File: src/rtl/arbiter_pkg.sv
// Shared types and helpers for the gpiomem round-robin arbiter.
// FSM state encoding, default widths, one-hot index conversion.
package arbiter_pkg;

  typedef enum logic [1:0] {
    IDLE,
    GRANT,
    RELEASE
  } arb_state_t;

  localparam int ADDR_W_DEF = 9;
  localparam int DATA_W_DEF = 8;

  // OR of set-bit positions; exact for one-hot or zero input
  function automatic logic [2:0] onehot_to_idx(input logic [7:0] oh);
    logic [2:0] idx;
    idx = '0;
    for (int i = 0; i < 8; i++) begin
      if (oh[i]) idx = idx | 3'(i);
    end
    return idx;
  endfunction

endpackage

File: src/rtl/bus_arbiter_rr_pick.sv
// Rotating-priority encoder: first eligible master after `last`.
// Scan order is last+1, last+2, ... wrapping modulo N.
module rr_pick #(
  parameter int N = 4,
  localparam int IW = $clog2(N)
) (
  input  logic [N-1:0]  eligible,
  input  logic [IW-1:0] last,
  output logic [IW-1:0] winner_idx,
  output logic          any
);

  int w_j;

  // walk the ring once, latch the first hit
  always_comb begin
    winner_idx = '0;
    any        = 1'b0;
    w_j        = 0;
    for (int i = 1; i <= N; i++) begin
      w_j = int'(last) + i;
      if (w_j >= N) w_j = w_j - N;
      if (!any && eligible[w_j]) begin
        any        = 1'b1;
        winner_idx = IW'(w_j);
      end
    end
  end

endmodule

File: src/rtl/bus_arbiter_rr.sv
// Round-robin arbiter sharing the gpiomem port among N masters.
// Bounded hold with forced revocation, mask until req drops, sticky flags.
module bus_arbiter_rr
  import arbiter_pkg::*;
#(
  parameter int N        = 4,
  parameter int ADDR_W   = ADDR_W_DEF,
  parameter int DATA_W   = DATA_W_DEF,
  parameter int MAX_HOLD = 64,
  localparam int OW      = $clog2(N)
) (
  input  logic                clk,
  input  logic                reset,
  input  logic [N-1:0]        req,
  output logic [N-1:0]        grant,
  input  logic [N-1:0]        rw_in,
  input  logic [N*ADDR_W-1:0] addr_in,
  input  logic [N*DATA_W-1:0] wdata_in,
  output logic [N*DATA_W-1:0] rdata_out,
  output logic                mem_rw,
  output logic [ADDR_W-1:0]   mem_addr,
  output logic [DATA_W-1:0]   mem_wdata,
  input  logic [DATA_W-1:0]   mem_rdata,
  output logic [OW-1:0]       owner,
  output logic                busy,
  output logic [N-1:0]        timeout_flags,
  input  logic                clr_flags
);

  localparam int HW = (MAX_HOLD > 0) ? $clog2(MAX_HOLD + 1) : 1;
  localparam int HOLD_LAST = (MAX_HOLD > 0) ? MAX_HOLD - 1 : 0;

  arb_state_t     r_state;
  logic [N-1:0]   r_grant;
  logic           r_busy;
  logic [OW-1:0]  r_last;
  logic [HW-1:0]  r_hold;
  logic [N-1:0]   r_mask;
  logic [N-1:0]   r_flags;

  logic [OW-1:0]  w_owner;
  logic [OW-1:0]  w_win;
  logic           w_any;
  logic [N-1:0]   w_elig;
  logic           w_revoke;
  logic [N-1:0]   w_revoke_vec;
  logic [N-1:0]   w_win_oh;

  assign w_owner  = OW'(onehot_to_idx(8'(r_grant)));
  assign w_elig   = req & ~r_mask;
  assign w_win_oh = {{(N-1){1'b0}}, 1'b1} << w_win;

  assign w_revoke = (r_state == GRANT) && req[w_owner]
                 && (MAX_HOLD != 0)
                 && (r_hold == HW'(HOLD_LAST));
  assign w_revoke_vec = w_revoke ? r_grant : '0;

  rr_pick #(.N(N)) u_pick (
    .eligible   (w_elig),
    .last       (r_last),
    .winner_idx (w_win),
    .any        (w_any)
  );

  // grant FSM: pick, hold with counter, one turnaround cycle
  always_ff @(posedge clk) begin
    if (!reset) begin
      r_state <= IDLE;
      r_grant <= '0;
      r_busy  <= 1'b0;
      r_last  <= OW'(N - 1);
      r_hold  <= '0;
    end else begin
      unique case (r_state)
        IDLE: begin
          if (w_any) begin
            r_grant <= w_win_oh;
            r_busy  <= 1'b1;
            r_hold  <= '0;
            r_state <= GRANT;
          end
        end
        GRANT: begin
          if (!req[w_owner] || w_revoke) begin
            r_grant <= '0;
            r_busy  <= 1'b0;
            r_last  <= w_owner;
            r_state <= RELEASE;
          end else if (r_hold < HW'(HOLD_LAST)) begin
            r_hold <= r_hold + 1'b1;
          end
        end
        RELEASE: r_state <= IDLE;
        default: r_state <= IDLE;
      endcase
    end
  end

  // mask drops once req drops; flag set beats clear
  always_ff @(posedge clk) begin
    if (!reset) begin
      r_mask  <= '0;
      r_flags <= '0;
    end else begin
      r_mask  <= (r_mask & req) | w_revoke_vec;
      r_flags <= (clr_flags ? '0 : r_flags) | w_revoke_vec;
    end
  end

  // owner's bus to gpiomem; idle drives a harmless read of 0
  always_comb begin
    mem_rw    = 1'b0;
    mem_addr  = '0;
    mem_wdata = '0;
    rdata_out = '0;
    if (r_busy) begin
      mem_rw    = rw_in[w_owner];
      mem_addr  = addr_in[w_owner*ADDR_W +: ADDR_W];
      mem_wdata = wdata_in[w_owner*DATA_W +: DATA_W];
      rdata_out[w_owner*DATA_W +: DATA_W] = mem_rdata;
    end
  end

  assign grant         = r_grant;
  assign busy          = r_busy;
  assign owner         = w_owner;
  assign timeout_flags = r_flags;

endmodule

File: config.mk
export PLATFORM = ihp-sg13g2
export DESIGN_NAME = bus_arbiter_rr
export DESIGN_NICKNAME = d
export VERILOG_FILES = /design/src/rtl/arbiter_pkg.sv /design/src/rtl/bus_arbiter_rr_pick.sv /design/src/rtl/bus_arbiter_rr.sv
export SDC_FILE = /design/constraint.sdc
export NUM_CORES = 1
export LEC_CHECK = 0
export BUFFER_PORTS_ARGS = -buffer_cell sg13g2_buf_2
export CORE_ASPECT_RATIO = 0.9
export CORE_MARGIN = 22
export CORE_UTILIZATION = 35
export DETAILED_ROUTE_END_ITERATION = 7
export GPL_TIMING_DRIVEN = 0
export PLACE_DENSITY = 0.71
export SETUP_SLACK_MARGIN = 0.3
export SYNTH_ARGS = -nofsm -noshare
export SYNTH_HDL_FRONTEND = slang
export SYNTH_HIERARCHICAL = 1
export SYNTH_SLANG_ARGS = --single-unit
export TNS_END_PERCENT = 20
File: constraint.sdc
create_clock -name clk -period 1.51 [get_ports clk]
set_input_delay 0.151 -clock clk [delete_from_list [all_inputs] [get_ports clk]]
set_output_delay 0.151 -clock clk [all_outputs]
set_load 0.02 [all_outputs]
# [Word level (Yosys, flattened, before mapping)]
# Index checks and enable logic that the tools add are counted.
[totals] inputBits=87 mem_bits_rw=0 word_cells=111 mem_bits_ro=0 output_inout_bits=61 mem_count=0 regBits=24 latchBits=0
[classes] div=0 n_bitwise=6 n_lt_le_gt_ge=10 n_eq_ne=6 n_shift=5 n_addsub=10 n_mul=1 n_mux=50 reduce_logical=16
[ops] operator="2-to-1 mux 32 bit" n=5
[ops] operator="greater-or-equal comparator 32 x 4 -> 1 bit, second input constant" n=4
[ops] operator="< comparator 32 x 4 -> 1 bit, second input constant" n=4
[ops] operator="subtractor 32 x 4 -> 32 bit, second input constant" n=4
[ops] operator="indexed part select 36 x 7 -> 9 bit" n=1
[ops] operator="negator 5 -> 34 bit" n=1
[ops] operator="variable shift 8 x 34 -> 32 bit, first input constant" n=1
[ops] operator="indexed part select 8 x 34 -> 32 bit" n=1
[ops] operator="bitwise AND 32 bit" n=1
[ops] operator="indexed part select 32 x 6 -> 8 bit" n=1
[ops] operator="2-to-1 mux 7 bit" n=3
[ops] operator="2-to-1 mux 1 bit" n=18
[ops] operator="2-to-1 mux 2 bit" n=8
[ops] operator="2-to-1 mux 4 bit" n=4
[ops] operator="one-hot mux 7 bit (2 select lines)" n=1
[ops] operator="binary-select mux 1 bit (select 2 bit)" n=6
[ops] operator="2-to-1 mux 9 bit" n=1
[ops] operator="bitwise AND 4 bit" n=2
[ops] operator="2-to-1 mux 8 bit" n=1
[ops] operator="bitwise OR 4 bit" n=2
[ops] operator="one-hot mux 4 bit (2 select lines)" n=1
[ops] operator="adder 7 x 1 -> 7 bit, second input constant" n=1
[ops] operator="equality test 7 x 6 -> 1 bit, second input constant" n=1
[ops] operator="< comparator 7 x 6 -> 1 bit, second input constant" n=1
[ops] operator="other kinds (20)" n=31

# [Logic depth before layout (Yosys ltp)]
[depth] ltp_word=19 depth_mapped=8 ltp_nobuf=8

# [By module]
# The synthesis kept the hierarchy.
[by_module_without_submodules] module="bus_arbiter_rr" cells_per_inst=301 area_per_inst_um2=3966.2 n_inst=1 seq_area_each_um2=1175.7
[by_module_without_submodules] module="rr_pick" cells_per_inst=15 area_per_inst_um2=148.7 n_inst=1 seq_area_each_um2=0.0

# [Least setup slack after synthesis]
# OpenSTA, ideal clock, no wires.
[synth_path] path_kind="reg-to-reg" startpoint="register r_grant[1], in the netlist grant[1]" endpoint="register r_hold[4]" stages_incl_launch_ff=8 period_less_slack_ns=1.297 n_path_buf=2 setup_time_ns=0.139 t_required_ns=1.371 arrival_ns=1.158 setup_slack_ns=0.213 path_cell_list="dfrbpq_1 > buf_8 > and2_2 > a221oi_1 > and4_1 > buf_4 > nand2_2 > a221oi_1"
[synth_between] elab_chain_cells=10 elab_cells_between_ends=11 cone_classes="eq/ne: 1; mux: 5; reduce/logical: 5"
[synth_lines] item="from (decl)" line="bus_arbiter_rr.sv:34" rtl="logic [N-1:0] r_grant;"
[synth_lines] item="from (signal assigned)" line="bus_arbiter_rr.sv:77" rtl="r_grant <= w_win_oh;"
[synth_lines] item="2-to-1 mux 1 bit *" line="arbiter_pkg.sv:19" rtl="if (oh[i]) idx = idx | 3'(i);"
[synth_lines] item="2-to-1 mux 2 bit * (2 in series)" line="arbiter_pkg.sv:19"
[synth_lines] item="binary-select mux 1 bit (select 2 bit) *" line="bus_arbiter_rr.sv:53, bus_arbiter_rr.sv:84"
[synth_lines] item="2-to-1 mux 1 bit (implied by the code) *" line="bus_arbiter_rr.sv:53, bus_arbiter_rr.sv:84"
[synth_lines] item="logical AND 1 bit" line="bus_arbiter_rr.sv:53" rtl="assign w_revoke = (r_state == GRANT) && req[w_owner]"
[synth_lines] item="logical AND 1 bit" line="bus_arbiter_rr.sv:55" rtl="&& (r_hold == HW'(HOLD_LAST));"
[synth_lines] item="logical OR 1 bit *" line="bus_arbiter_rr.sv:84" rtl="if (!req[w_owner] || w_revoke) begin"
[synth_lines] item="inequality test 2 bit (no source line) *"
[synth_lines] item="AND reduction 4 bit (no source line) *"
[synth_lines] item="to (signal assigned)" line="bus_arbiter_rr.sv:90" rtl="r_hold <= r_hold + 1'b1;"
[synth_lines] item="to (decl)" line="bus_arbiter_rr.sv:37" rtl="logic [HW-1:0] r_hold;"
# Every way passes the cells marked *; elsewhere a longest branch is shown, timed or not. The select of a mux whose other input is x is not followed.
# A chain may end at the register's enable or synchronous reset.

# [Worst setup path in the final report]
[layout_path] startpoint="register r_grant[1], in the netlist grant[1]" endpoint="output rdata_out[1]"
[layout_between] elab_chain_cells=7 elab_cells_between_ends=8 cone_classes="add/sub: 1; shift: 2; mux: 4; bitwise: 1"
[layout_lines] item="2-to-1 mux 1 bit *" line="arbiter_pkg.sv:19"
[layout_lines] item="2-to-1 mux 2 bit * (2 in series)" line="arbiter_pkg.sv:19"
[layout_lines] item="negator 5 -> 34 bit *" line="bus_arbiter_rr.sv:120" rtl="rdata_out[w_owner*DATA_W +: DATA_W] = mem_rdata;"
[layout_lines] item="indexed part select 8 x 34 -> 32 bit or variable shift 8 x 34 -> 32 bit (tied branches)" line="bus_arbiter_rr.sv:120"
[layout_lines] item="bitwise AND 32 bit (no source line) *"
[layout_lines] item="2-to-1 mux 32 bit *" line="bus_arbiter_rr.sv:116" rtl="if (r_busy) begin"
[layout_lines] item="to (decl)" line="bus_arbiter_rr.sv:19" rtl="output logic [N*DATA_W-1:0] rdata_out,"
# Every way passes the cells marked *; elsewhere a longest branch is shown, timed or not.

==> flow_summary.yaml <==
clock_tree:
  cts_tree: "done"
  path_clk_slew_ns: 0.05
  cts_buffer_depth: 2
  cts_buffers: 5
  cts-root-buf: "buf_4"
  postCtsHoldBufs: 0
  clk_latency_ns: 0.19
  cts_num_sinks: 24
  htreeDepth: 2
synthesis:
  ys_seq_area_frac: 0.286
  yosysWarnings: 4
  ys_seq_elements: 24
  postSynthCellCount: 316
  synth_area_per_cell_um2: 13.0
  syn_area_um2: 4120
  yosysUniqueCellTypes: 28
die:
  die_x_um: 158
  dieArea_um2: 23200
  nWellTaps: 0
  start_util: 0.354
  core_um2: 11600
  num_rows: 27
  num_io_pins: 148
  dieHeight_um: 147
detailed_routing:
  antenna_left: 0
  routed_wl_um: 14600
  drc_errors: 0
  drt_first_iter_violations: 149
  first_pass_iters: 4
  routedWlPerCell_um: 27.9
  vias: 2913
  routed_via_density: 5.58
grt:
  grt_max_degree: 9
  grt_antenna_before_repair: 0
  grt.total_usage: 0.0784
  gr-total-overflow: 0
  grt_pass1_vias: 2890
  grt_pass1_wl_um: 20500
critical_path:
  start_kind: "flip-flop"
  crit_path_cell_trace: "buf_8 -> buf_16 -> buf_2 -> buf_16 -> buf_16 -> nor3_2 -> buf_8 -> and2_1 -> buf_8"
  path_class: "reg2out"
  slowest_delay_ns: 0.20
  endpoint_kind: "output port"
  r2r-start: "r_mask[2]"
  crit_fanout: 8
  crit_start: "grant[1]"
  required_ns: 1.36
  cp_top_family: "buffers and inverters"
  worst_ep_arrival_time_ns: 1.22
  regToRegSetupSlack_ns: 0.18
  r2r_cells: 7
  path_depth: 9
  slowest_stage: "dfrbpq_2"
  worst_r2r_endpoint: "r_hold[0]"
  endpoint: "rdata_out[1]"
  path_buf_inv: 7
min_path:
  hold_class: "in2reg"
power_and_ir_drop:
  powerDensity_nw_per_um2: 344
  p_leak_uw: 0.372
  irDropWorstVdd_uv: 5010
run:
  maxCapViolCount: 0
sta:
  fmax_mhz: 728
  fin_skew_ns: 0.00229
  fin_tns_setup_ns: 0
  fin_crit_sh: 0.910
  max_slew_margin: 0.888
  finalCriticalPeriod_ns: 1.37
  whs_ns: 0.135
  setup_viol: 0
  rsz0062_at_grt: "true"
  final_hold_viol_count: 0
  drv_fanout: 0
  worst_pin_slew_ns: 0.281
  drv_slew: 0
final_layout:
  layout_common_cells: "buf_2, nand2_1, mux2_1, and2_1, buf_1"
  antenna_cells: 0
  area_growth_pct: 60.4
  fill_cells: 637
  num-nets-final: 608
  finalNonFillerCells: 522
  drive_gt1_frac: 0.397
  mostFrequentLayoutCell: "buf_2"
placement:
  port_buffers: 146
  place.detailed.hpwl_um: 11800
  place_inst: 501
  place.gp.congestion: 0.548
run_status:
  status: "finished, final reports clean"
worst min-delay path by stage:
| stage | start | to | slack, ns | cells after the start |
|---|---|---|---|---|
| 6_report | req[2] | r_mask[2] | 0.13 | 3 |
| 4_1_cts | req[1] | r_mask[1] | 0.13 | 3 |
| 2_1_floorplan | req[0] | r_mask[0] | 0.25 | 2 |
| 3_3_place_gp | timeout_flags[1] | timeout_flags[1] | 0.28 | 2 |
| 5_1_grt | req[2] | r_mask[2] | 0.13 | 3 |
| 3_5_place_dp | timeout_flags[2] | timeout_flags[2] | 0.28 | 2 |
worst min-delay path: cells and delay by family:
family,cells,cell delay [ns]
buf+inv,1,0.07
simple gates,2,0.08
where the power goes:
part           internal, µW  switching, µW
registers               895           18.6
logic                   568            493
clock network           145            151
total                  1610            662
logic make-up after synthesis:
logic type / count (synthesis) / synth area share
other: 1 / 0.00176
DFF: 24 / 0.286
AOI/OAI and AO/OA: 49 / 0.115
buffers and inverters: 32 / 0.0569
muxes: 40 / 0.176
and+or+nand+nor: 170 / 0.364
Yosys cell counts (all sizes together):
cell	instances	area, µm²
a21o	1	12.7
a21oi	28	254
a221oi	4	58.1
a22oi	2	21.7
and2	37	337
and3	5	63.5
and4	3	43.5
buf	19	163
dfrbpq	24	1180
inv	13	70.8
mux2	40	726
nand2	61	446
nand2b	10	90.7
nand3	12	109
nand3b	2	25.4
nand4	9	98.0
nor2	10	72.6
nor2b	9	81.6
nor3	6	54.4
o21ai	14	127
or2	2	18.1
or4	4	58.1
tiehi	1	7.26
per-layer routing:
| metal | global-route usage | vias to the layer above | routed length [µm] |
|---|---|---|---|
| Metal1 | - | 1493 | - |
| Metal2 | 0.197 | 1330 | 7540 |
| Metal3 | 0.124 | 90 | 6380 |
| Metal4 | 0 | 0 | 639 |
| Metal5 | 0 | - | 0 |
flip-flops by register name, summed over array words and instances (netlist names):
register	count
timeout_flags	4
r_hold	7
r_last	2
r_mask	4
grant	4
busy	1
r_state	2
repair_timing:
item	CTS	global route
endpoints found under the setup margin	75	74
setup buffers	13	0
pin swaps	13	16
resized for setup	59	26
final cells by class:
| class | count | area [µm²] | share of cell area |
|---|---|---|---|
| Sequential cell | 24 | 1180 | 0.179 |
| Inverter | 13 | 70.8 | 0.0107 |
| Timing Repair Buffer | 175 | 2010 | 0.305 |
| Multi-Input combinational cell | 259 | 2820 | 0.427 |
| Clock buffer | 8 | 94.3 | 0.0143 |
| Tie cell | 24 | 174 | 0.0264 |
| Buffer | 19 | 247 | 0.0374 |
through the flow:
| stage | power (µW) | setup WS, ns | utilization | instance area [µm²] |
|---|---|---|---|---|
| 6_report | 2270 | 0.136 | 0.568 | 6600 |
| 5_1_grt | 2370 | 0.0709 | 0.568 | 6600 |
| 4_1_cts | 2190 | 0.137 | 0.551 | 6400 |
| 3_5_place_dp | 1700 | -0.0908 | 0.494 | 5730 |
| 3_3_place_gp | 1660 | 0.0344 | 0.484 | 5620 |
| 2_1_floorplan | 1400 | 0.290 | - | 4290 |
Note: power is estimated with default switching activity, not from simulation.
